**config.mk**
```make
export PLATFORM = asap7
export DESIGN_NAME = fib_step_engine
export DESIGN_NICKNAME = d
export VERILOG_FILES = /design/src/rtl/fib_step_engine_pkg.sv /design/src/rtl/fib_step_engine_bin2bcd_seq.sv /design/src/rtl/fib_step_engine.sv
export SDC_FILE = /design/constraint.sdc
export NUM_CORES = 1
export LEC_CHECK = 0
export ABC_CLOCK_PERIOD_IN_PS = 430
export BUFFER_PORTS_ARGS = -buffer_cell BUFx2_ASAP7_75t_R
export CAP_MARGIN = 0
export CORE_MARGIN = 1
export CORE_UTILIZATION = 45
export CORNER = TC
export CTS_CLUSTER_DIAMETER = 5
export CTS_CLUSTER_SIZE = 20
export DETAILED_ROUTE_END_ITERATION = 6
export GPL_ROUTABILITY_DRIVEN = 0
export PLACE_DENSITY = 0.72
export SYNTH_ARGS = -nofsm -noshare
export SYNTH_HDL_FRONTEND = slang
export SYNTH_SLANG_ARGS = --single-unit
```
**constraint.sdc**
```tcl
# times in ps, capacitances in fF
create_clock -name clk -period 430 [get_ports clk]
set_input_delay 86 -clock clk [delete_from_list [all_inputs] [get_ports clk]]
set_output_delay 86 -clock clk [all_outputs]
set_load 3 [all_outputs]
```
**src/rtl/fib_step_engine_pkg.sv**
```systemverilog
// Shared definitions for the Fibonacci step engine: FSM encoding, default sizes
// and the BCD digit-count helper also used by the display stage.
package fib_step_engine_pkg;

    typedef enum logic {
        S_IDLE = 1'b0,
        S_CONV = 1'b1
    } fib_state_t;

    localparam int FIB_W_DEFAULT = 16;
    localparam int FIB_D_DEFAULT = 5;

    // Smallest D with 10^D > 2^w-1, i.e. floor(w*log10(2)) + 1.
    function automatic int bcd_digits(input int w);
        return (w * 30103) / 100000 + 1;
    endfunction

endpackage

```
**src/rtl/fib_step_engine_bin2bcd_seq.sv**
```systemverilog
// Sequential double-dabble converter: one add-3/shift iteration per cycle, W cycles per word.
// done is high in the cycle whose closing edge completes the conversion; dout is valid then.
module bin2bcd_seq #(
    parameter int W = 16,
    parameter int D = 5
) (
    input  logic           clk,
    input  logic           rst,
    input  logic           start,
    input  logic [W-1:0]   din,
    output logic           busy,
    output logic           done,
    output logic [4*D-1:0] dout
);

    localparam int CW = $clog2(W + 1);
    localparam int SW = 4 * D + W;

    logic [SW-1:0] sr;
    logic [SW-1:0] sr_adj;
    logic [SW-1:0] sr_next;
    logic [CW-1:0] cnt;

    // Each BCD digit is corrected from its own pre-shift value, then the whole word shifts.
    always_comb begin
        sr_adj = sr;
        for (int i = 0; i < D; i++) begin
            if (sr[W + 4*i +: 4] >= 4'd5) begin
                sr_adj[W + 4*i +: 4] = sr[W + 4*i +: 4] + 4'd3;
            end
        end
        sr_next = sr_adj << 1;
    end

    always_ff @(posedge clk) begin
        if (rst) begin
            sr  <= '0;
            cnt <= '0;
        end else if (start) begin
            sr  <= {{(4*D){1'b0}}, din};
            cnt <= CW'(W);
        end else if (cnt != '0) begin
            sr  <= sr_next;
            cnt <= cnt - CW'(1);
        end
    end

    assign busy = (cnt != '0);
    assign done = (cnt == CW'(1));
    assign dout = sr_next[SW-1 -: 4*D];

endmodule

```
**src/rtl/fib_step_engine.sv**
```systemverilog
// Advances a Fibonacci sequence one term per accepted step pulse, converts each new term
// to packed BCD, buffers one step that arrives mid-conversion and flags overflow stickily.
module fib_step_engine
    import fib_step_engine_pkg::*;
#(
    parameter int W = FIB_W_DEFAULT,
    parameter int D = FIB_D_DEFAULT
) (
    input  logic           clk,
    input  logic           rst,
    input  logic           step,
    input  logic           clear,
    output logic [W-1:0]   fib,
    output logic [7:0]     index,
    output logic [4*D-1:0] bcd,
    output logic           bcd_valid,
    output logic           busy,
    output logic           ovf
);

    fib_state_t     state;
    fib_state_t     state_next;
    logic [W-1:0]   a;
    logic [W-1:0]   b;
    logic           nxt_ovf;
    logic           pending;
    logic [W:0]     sum;
    logic           accept;
    logic           block;
    logic           restart;
    logic           conv_busy;
    logic           conv_done;
    logic [4*D-1:0] conv_dout;

    assign restart = rst | clear;
    assign sum     = {1'b0, a} + {1'b0, b};

    // nxt_ovf records whether b itself was truncated, i.e. the next term to be shown is unrepresentable.
    always_comb begin
        state_next = state;
        accept     = 1'b0;
        block      = 1'b0;
        case (state)
            S_IDLE: begin
                if (step | pending) begin
                    if (!nxt_ovf) begin
                        accept     = 1'b1;
                        state_next = S_CONV;
                    end else begin
                        block = 1'b1;
                    end
                end
            end
            S_CONV: begin
                if (conv_done || !conv_busy) begin
                    state_next = S_IDLE;
                end
            end
            default: state_next = S_IDLE;
        endcase
    end

    always_ff @(posedge clk) begin
        if (restart) begin
            state     <= S_IDLE;
            a         <= '0;
            b         <= W'(1);
            nxt_ovf   <= 1'b0;
            index     <= 8'd0;
            pending   <= 1'b0;
            ovf       <= 1'b0;
            bcd       <= '0;
            bcd_valid <= 1'b1;
            busy      <= 1'b0;
        end else begin
            state <= state_next;
            if (accept) begin
                a         <= b;
                b         <= sum[W-1:0];
                nxt_ovf   <= sum[W];
                index     <= index + 8'd1;
                busy      <= 1'b1;
                bcd_valid <= 1'b0;
            end
            if (block) begin
                ovf <= 1'b1;
            end
            // In IDLE any buffered step is consumed; in CONV only one extra step is held.
            if (state == S_IDLE) begin
                pending <= 1'b0;
            end else if (step) begin
                pending <= 1'b1;
            end
            if (state == S_CONV && conv_done) begin
                bcd       <= conv_dout;
                bcd_valid <= 1'b1;
                busy      <= 1'b0;
            end
        end
    end

    bin2bcd_seq #(
        .W(W),
        .D(D)
    ) u_bin2bcd (
        .clk  (clk),
        .rst  (restart),
        .start(accept),
        .din  (b),
        .busy (conv_busy),
        .done (conv_done),
        .dout (conv_dout)
    );

    assign fib = a;

endmodule
```
==> parameters.txt, run 1 <==
Parameter                              Value

Timing
  RSZ-0062 raised after global routing    false
  Total negative slack for setup checks    0 ps
  Worst-case setup margin in the final layout    59.2 ps
  Setup-violating endpoint count in the final report    0
  Worst Hold Margin    48.4 ps
  Final hold vios    0
  Clock period minus final worst setup slack    371 ps
  Worst slew margin relative to its limit    0.439
  Final Cycle Share    0.862
  Maximum clock frequency    2700 MHz
  Worst Max-Slew Pin Slew    180 ps
  Max-slew violation count    0
  Layout Skew    5.69 ps

Place
  Post-Place Setup Slack    62.0 ps
  Post-detail-place hpwl    1060 µm
  Total of buffers placed on input and output ports    50
  DP Cell Count    817

Critical path
  CP max FO    5
  Library cell appearing most often on the critical path    OA211x2
  CP bufs+invs    0
  Cells along the critical path    NOR2x1 > FAx1 > MAJx2 > OA211x2 > OR4x1 > OA211x2 > XNOR2x2 > AND4x1 > OR2x2
  Crit path depth    9
  Critical Path Sink Type    flop
  Cells on worst reg2reg path    9
  CP arrival    427 ps
  CP max-delay cell    DFFHQNx1
  Data required time at the worst endpoint    486 ps
  Worst setup path category    flop to flop
  Category of cells accounting for the largest share of critical-path delay    simple AND/OR/NAND/NOR gates
  Nature of the critical path startpoint    flop
  Slowest cell delay on critical path    75 ps

Clock network
  Resized cells post-CTS    0
  CTS Buffer Depth    2
  Number of CTS-inserted buffers    9
  Max H-tree Level    3
  Clock-pin slew on the worst setup and hold paths    33 ps
  Number of clock sinks    107
  Post-CTS Setup Bufs    0
  Number of buffers inserted for hold repair after clock tree synthesis    0
  Root Buffer Master    BUFx4
  Clock Latency Late Sink    69 ps
  CTS tree    done

Worst hold path
  Hold WC Path Type    input port to flop
  Hold Path Cell Cnt    2

Synthesis
  Count of yosys warnings during synthesis    1
  Cell taking the most area after synthesis    DFFHQNx1
  Cell types with the largest area share after synthesis    DFFHQNx1 35%, OA211x2 7.1%, NAND2x1 6.9%
  Register area share after synthesis    0.350
  Top_reg_cell synth    DFFHQNx1
  Async S/R FF share, synth    0
  Post-synth net total    723
  Commonest cells in the netlist    107 x DFFHQNx1, 84 x INVx1, 70 x NAND2x1
  Share of the synthesized area in the top cell type    0.350
  Unique cell type count in the Yosys netlist    40
  Most repeated cell in the gate-level netlist after synthesis    DFFHQNx1
  Post-synthesis sequential element count    107
  Post-synthesis instance total    718
  Post-Syn Area per Cell    0.124 µm²
  Area of the mapped netlist    89.3 µm²

Status
  Result of the run    finished clean

Detailed routing
  M2 WL    627 µm
  ANT nets after route    0
  Routed wire per std cell    1.84 µm
  Remaining DRCs    0
  Iteration-0 DRC count of the detailed router    201
  Max layer used    M5
  Drt first pass iters    4
  M3 wire length    776 µm
  DR vias    5882
  DR WL M4    98 µm
  Total length of routed wires    1530 µm
  Via-per-instance ratio    7.07

Power
  Switching power of the nets    135 µW
  Leak    0.0942 µW
  Cell-internal power    380 µW
  Clk network pwr share    0.324
  Pwr dens    5510 nW/µm²
  Comb power frac    0.093
  Largest vdd supply drop    1860 µV
  Switching fraction of total power    0.262
  Sequential share of power    0.583

Global route
  Overall global routing resource usage    0.0716
  Number of global-route vias before repair    5559
  Global route overflow    0
  Wire length of the first global-routing pass    2520 µm
  Maximum number of pins on one net before global-route repair    67

Cells and area
  Number of nets in the layout    731
  Filler-free cell count of the finished design    832
  Layout cell share with drive strength beyond 1    0.360
  # diodes    0
  Area Growth Syn to Fin    4.82%
  Core utilization of the finished layout    0.484

Floorplanning
  Total core area    193 µm²
  Placement Rows    51
  Die area    259 µm²
  Die boundary width    16.1 µm
  I/O Pins    51
  Initial Utilization    0.462
  Die Height    16.1 µm

Flow run
  Max-cap violations    0
==> sequential cells by signal (all words and copies together), names as in the netlist <==
name,flops
busy,1
u_bin2bcd.cnt,5
index,8
pending,1
b,16
fib,16
nxt_ovf,1
bcd_valid,1
state,1
u_bin2bcd.sr,36
ovf,1
bcd,20
==> final timing paths <==
path | start | to | slack [ps]
max reg2reg | fib[0] | b[10] | 59
max | fib[0] | b[10] | 59
min | step | pending | 48
min reg2reg | nxt_ovf | nxt_ovf | 60
==> worst register-to-register path: stages, from the launching register on <==
cell and delay [ps]:
DFFHQNx1 75, NOR2x1 23, FAx1 28, MAJx2 37, OA211x2 37, OR4x1 39, OA211x2 37, XNOR2x2 31
AND4x1 30, OR2x2 19
==> final cells by class <==
cell class,count,area (µm²)
fill,967,99.8
multi-input combinational,469,49.5
sequential,107,31.2
timing repair buffer,55,4.26
inverter,84,3.67
tap,102,2.97
clock buffer,12,1.40
clock inverter,3,0.569
==> power by group through the flow <==
| stage | clock network, µW | logic (µW) | registers [µW] |
|---|---|---|---|
| 4_1_cts | 170 | 47.9 | 300 |
| 2_1_floorplan | 0 | 45.8 | 312 |
| 5_1_grt | 177 | 50.1 | 300 |
| 6_report | 167 | 47.9 | 300 |
| 3_5_place_dp | 0 | 47.5 | 313 |
| 3_3_place_gp | 0 | 47.0 | 313 |
==> routing by layer <==
metal,vias up,global-route usage
M4,35,0.0226
M7,-,0
M5,0,0.0109
M1,2403,-
M6,0,0
M3,234,0.154
M2,3210,0.158
==> stage by stage <==
stage,power [µW],cell area (µm²)
floorplan,358,89.3
global placement,360,91.6
detailed placement,361,91.6
CTS,518,93.6
global route,528,93.6
finish,515,93.6
==> cell families after synthesis <==
kind of cell,Yosys count,share of synthesized area
compound gates,197,0.250
xor+xnor,34,0.0619
fa+ha+maj,8,0.0127
buf+inv,142,0.0960
flops,107,0.350
simple gates,230,0.230
==> cell usage in the layout, fill, tap and decap left out, types with 2 or more instances in the layout <==
master    count
AND2x2       49
AND3x1       32
AND4x1        7
AO211x2       2
AO21x1       56
AO221x1       4
AOI211x1      5
AOI21x1      10
BUFx10        2
BUFx2        51
BUFx3         2
BUFx4         9
BUFx6f        3
DFFHQNx1    107
INVx1        84
MAJx2         6
NAND2x1      70
NOR2x1       28
OA211x2      54
OA21x2       28
OA31x2        2
OAI21x1      23
OAI22x1       6
OR2x2        15
OR3x1        17
OR4x1         5
OR5x1         5
XNOR2x1       3
XNOR2x2      18
XOR2x1        2
XOR2x2       11
Note: power is estimated with default switching activity, not from simulation.
==> inputs of run 2 (changes only) <==
ABC_CLOCK_PERIOD_IN_PS = 410   (was 430)
SYNTH_HIERARCHICAL = 1   (was default)
SYNTH_MINIMUM_KEEP_SIZE = 0   (was default)
clock period = 410 ps   (was 430 ps; I/O delays follow)
==> run 2 against run 1 <==
Effect of this change: non-clock buffer count increased by 3; hold slack improved by 1.7 ps; die area increased by 0.75%; routed wire length decreased by 2.4%; global-route usage decreased by 0.069 points; critical path type unchanged; flip-flop and latch count unchanged; clock power increased by 17%; synthesized cell count decreased by 0.14%; area after synthesis increased by 0.85%; combinational power increased by 58%; largest cell class unchanged.
==> parameters.txt, run 2 <==
Parameter                              Value

Critical path
  CP max-delay cell    DFFHQNx1
  Library cell appearing most often on the critical path    OA211x2
  Cells along the critical path    INVx1 > FAx1 > MAJx2 > OA211x2 > OR4x1 > OA211x2 > XNOR2x1 > NAND3x1 > AND3x2
  Critical Path Sink Type    flop
  CP arrival    431 ps (+5 ps)
  Worst setup path category    flop to flop
  Cells on worst reg2reg path    9 (unchanged)
  CP max FO    4 (-1)
  Nature of the critical path startpoint    flop
  Slowest cell delay on critical path    67 ps (-8 ps)
  Data required time at the worst endpoint    467 ps (-19 ps)

Global route
  Maximum number of pins on one net before global-route repair    67 (unchanged)
  Global route overflow    0 (unchanged)
  Wire length of the first global-routing pass    2500 µm (-0.71%)
  Overall global routing resource usage    0.0709 (-0.000691)
  Number of global-route vias before repair    5570 (+0.20%)

Power
  Cell-internal power    424 µW (+11%)
  Comb power frac    0.127 (+0.034)
  Clk network pwr share    0.327 (+0.003)
  Leak    0.0911 µW (-3.3%)
  Largest vdd supply drop    3240 µV (+74%)
  Power consumption    595 µW (+15%)
  Pwr dens    6310 nW/µm² (+15%)
  Switching fraction of total power    0.288 (+0.0262)
  Sequential share of power    0.546 (-0.037)
  Switching power of the nets    171 µW (+27%)

Timing
  Worst-case setup margin in the final layout    35.8 ps (-23.4 ps)
  Clock period minus final worst setup slack    374 ps (+3.37 ps)
  Final Cycle Share    0.913 (+0.0503)
  Max-slew violation count    0 (unchanged)
  Maximum clock frequency    2670 MHz (-0.90%)
  Worst slew margin relative to its limit    0.540 (+0.101)
  Total negative slack for setup checks    0 ps (unchanged)
  Layout Skew    5.89 ps (+0.203 ps)
  Setup-violating endpoint count in the final report    0 (unchanged)
  Final hold vios    0 (unchanged)
  Worst Max-Slew Pin Slew    147 ps (-32.3 ps)
  RSZ-0062 raised after global routing    false
  Worst Hold Margin    50.0 ps (+1.69 ps)

Floorplanning
  I/O Pins    51 (unchanged)
  Total core area    198 µm² (+2.4%)
  Initial Utilization    0.455 (-0.00678)
  Die boundary width    16.1 µm (+0.37%)
  Die Height    16.1 µm (+0.37%)
  Placement Rows    52 (+2.0%)
  Die area    261 µm² (+0.75%)

Flow run
  Max-cap violations    0 (unchanged)

Detailed routing
  Iteration-0 DRC count of the detailed router    123 (-39%)
  ANT nets after route    0 (unchanged)
  DR vias    5868 (-0.24%)
  Routed wire per std cell    1.80 µm (-1.9%)
  Via-per-instance ratio    7.09 (+0.24%)
  Drt first pass iters    3 (-1)
  Remaining DRCs    0 (unchanged)
  Total length of routed wires    1490 µm (-2.4%)

Synthesis
  Post-synth net total    722 (-0.14%)
  Post-synthesis instance total    717 (-0.14%)
  Cell taking the most area after synthesis    DFFHQNx1
  Commonest cells in the netlist    107 x DFFHQNx1, 81 x INVx1, 78 x NAND2x1
  Cell types with the largest area share after synthesis    DFFHQNx1 35%, OA211x2 7.9%, NAND2x1 7.6%
  Share of the synthesized area in the top cell type    0.347 (-0.00294)
  Post-Syn Area per Cell    0.126 µm² (+0.99%)
  Register area share after synthesis    0.347 (-0.00294)
  Async S/R FF share, synth    0 (unchanged)
  Area of the mapped netlist    90.0 µm² (+0.85%)
  Post-synthesis sequential element count    107 (unchanged)
  Unique cell type count in the Yosys netlist    43 (+7.5%)
  Most repeated cell in the gate-level netlist after synthesis    DFFHQNx1
  Count of yosys warnings during synthesis    33 (+32)
  Top_reg_cell synth    DFFHQNx1

Worst hold path
  Hold WC Path Type    input port to flop
  Hold Path Cell Cnt    4 (+2)

Clock network
  CTS Buffer Depth    2 (unchanged)
  Clock-pin slew on the worst setup and hold paths    33 ps (about the same)
  CTS tree    done
  Root Buffer Master    BUFx4
  Number of buffers inserted for hold repair after clock tree synthesis    0 (unchanged)
  Clock Latency Late Sink    70 ps (about the same)
  Resized cells post-CTS    0 (unchanged)
  Max H-tree Level    3 (unchanged)
  Number of clock sinks    107 (unchanged)
  Number of CTS-inserted buffers    9 (unchanged)
  Post-CTS Setup Bufs    0 (unchanged)

Place
  Post-Place Setup Slack    38.2 ps (-23.8 ps)
  Post-detail-place hpwl    1050 µm (-1.1%)
  Total of buffers placed on input and output ports    50 (unchanged)

Cells and area
  Layout cell share with drive strength beyond 1    0.329 (-0.0315)
  Most frequent standard cell in the layout excluding fill and tap cells    DFFHQNx1
  Register with the highest flop count    u_bin2bcd/sr
  Area Growth Syn to Fin    4.73% (about the same)
  # diodes    0 (unchanged)
  Number of flip-flops under the largest register name    36 (unchanged)
  Largest registers    u_bin2bcd/sr (36), bcd (20)
  Highest-count cells in the layout ignoring fill and taps    107 x DFFHQNx1, 80 x INVx1, 78 x NAND2x1
  Number of nets in the layout    724 (-0.96%)
  Core utilization of the finished layout    0.476 (-0.00751)

Status
  Result of the run    finished clean
==> run 2: power groups by stage <==
stage / clock, µW / combinational (µW) / sequential (µW)
global placement: 0 / 74.5 / 338
floorplan: 0 / 78.2 / 334
CTS: 198 / 75.8 / 325
global route: 206 / 79.4 / 325
detailed placement: 0 / 75.4 / 339
finish: 195 / 75.6 / 325
==> run 2: cells by family after synthesis <==
| kind of cell | after synthesis | synth area share |
|---|---|---|
| AOI/OAI and AO/OA | 227 | 0.277 |
| and+or+nand+nor | 192 | 0.198 |
| buffers and inverters | 149 | 0.104 |
| DFF | 107 | 0.347 |
| xor gates and xnor gates | 34 | 0.0617 |
| adders and majority gates | 8 | 0.0125 |
==> run 2: critical path, delay by kind of cell, from the launching register on <==
family          cells  cell delay, ps
simple gates        3              91
buf+inv             1              30
fa+ha+maj           2              70
compound gates      2              78
flops               1              67
xor+xnor            1              25
==> run 2: path summary, 6_finish.rpt <==
kind / endpoint / slack (ps) / startpoint
setup / recovery: b[10] / 36 / b[1]
hold / removal: pending / 50 / step
setup reg to reg: b[10] / 36 / b[1]
hold reg to reg: u_bin2bcd/sr[9] / 63 / u_bin2bcd/sr[8]
==> run 2: per-layer routing <==
| metal | up-vias | share of wire | GRT usage | wire, µm |
|---|---|---|---|---|
| M3 | 199 | 0.52 | 0.149 | 782 |
| M1 | 2400 | - | - | - |
| M7 | - | 0 | 0 | 0 |
| M5 | 0 | 0.017 | 0.0148 | 26 |
| M6 | 0 | 0 | 0 | 0 |
| M2 | 3235 | 0.40 | 0.155 | 591 |
| M4 | 34 | 0.061 | 0.0245 | 91 |
==> run 2: cell type report <==
type	count	area (µm²)
flip-flops and latches	107	31.2
inverters	82	3.63
repair buffers	58	4.46
fillers	976	104
well taps	104	3.03
clock inverters	5	1.04
clock buffers	11	1.47
multi-input cells	461	49.4
==> run 2: metrics by stage <==
step	instances	cell area, µm²
floorplan	717	90.0
global placement	812	91.8
detailed placement	812	91.8
CTS	828	94.3
global route	828	94.3
finish	828	94.3
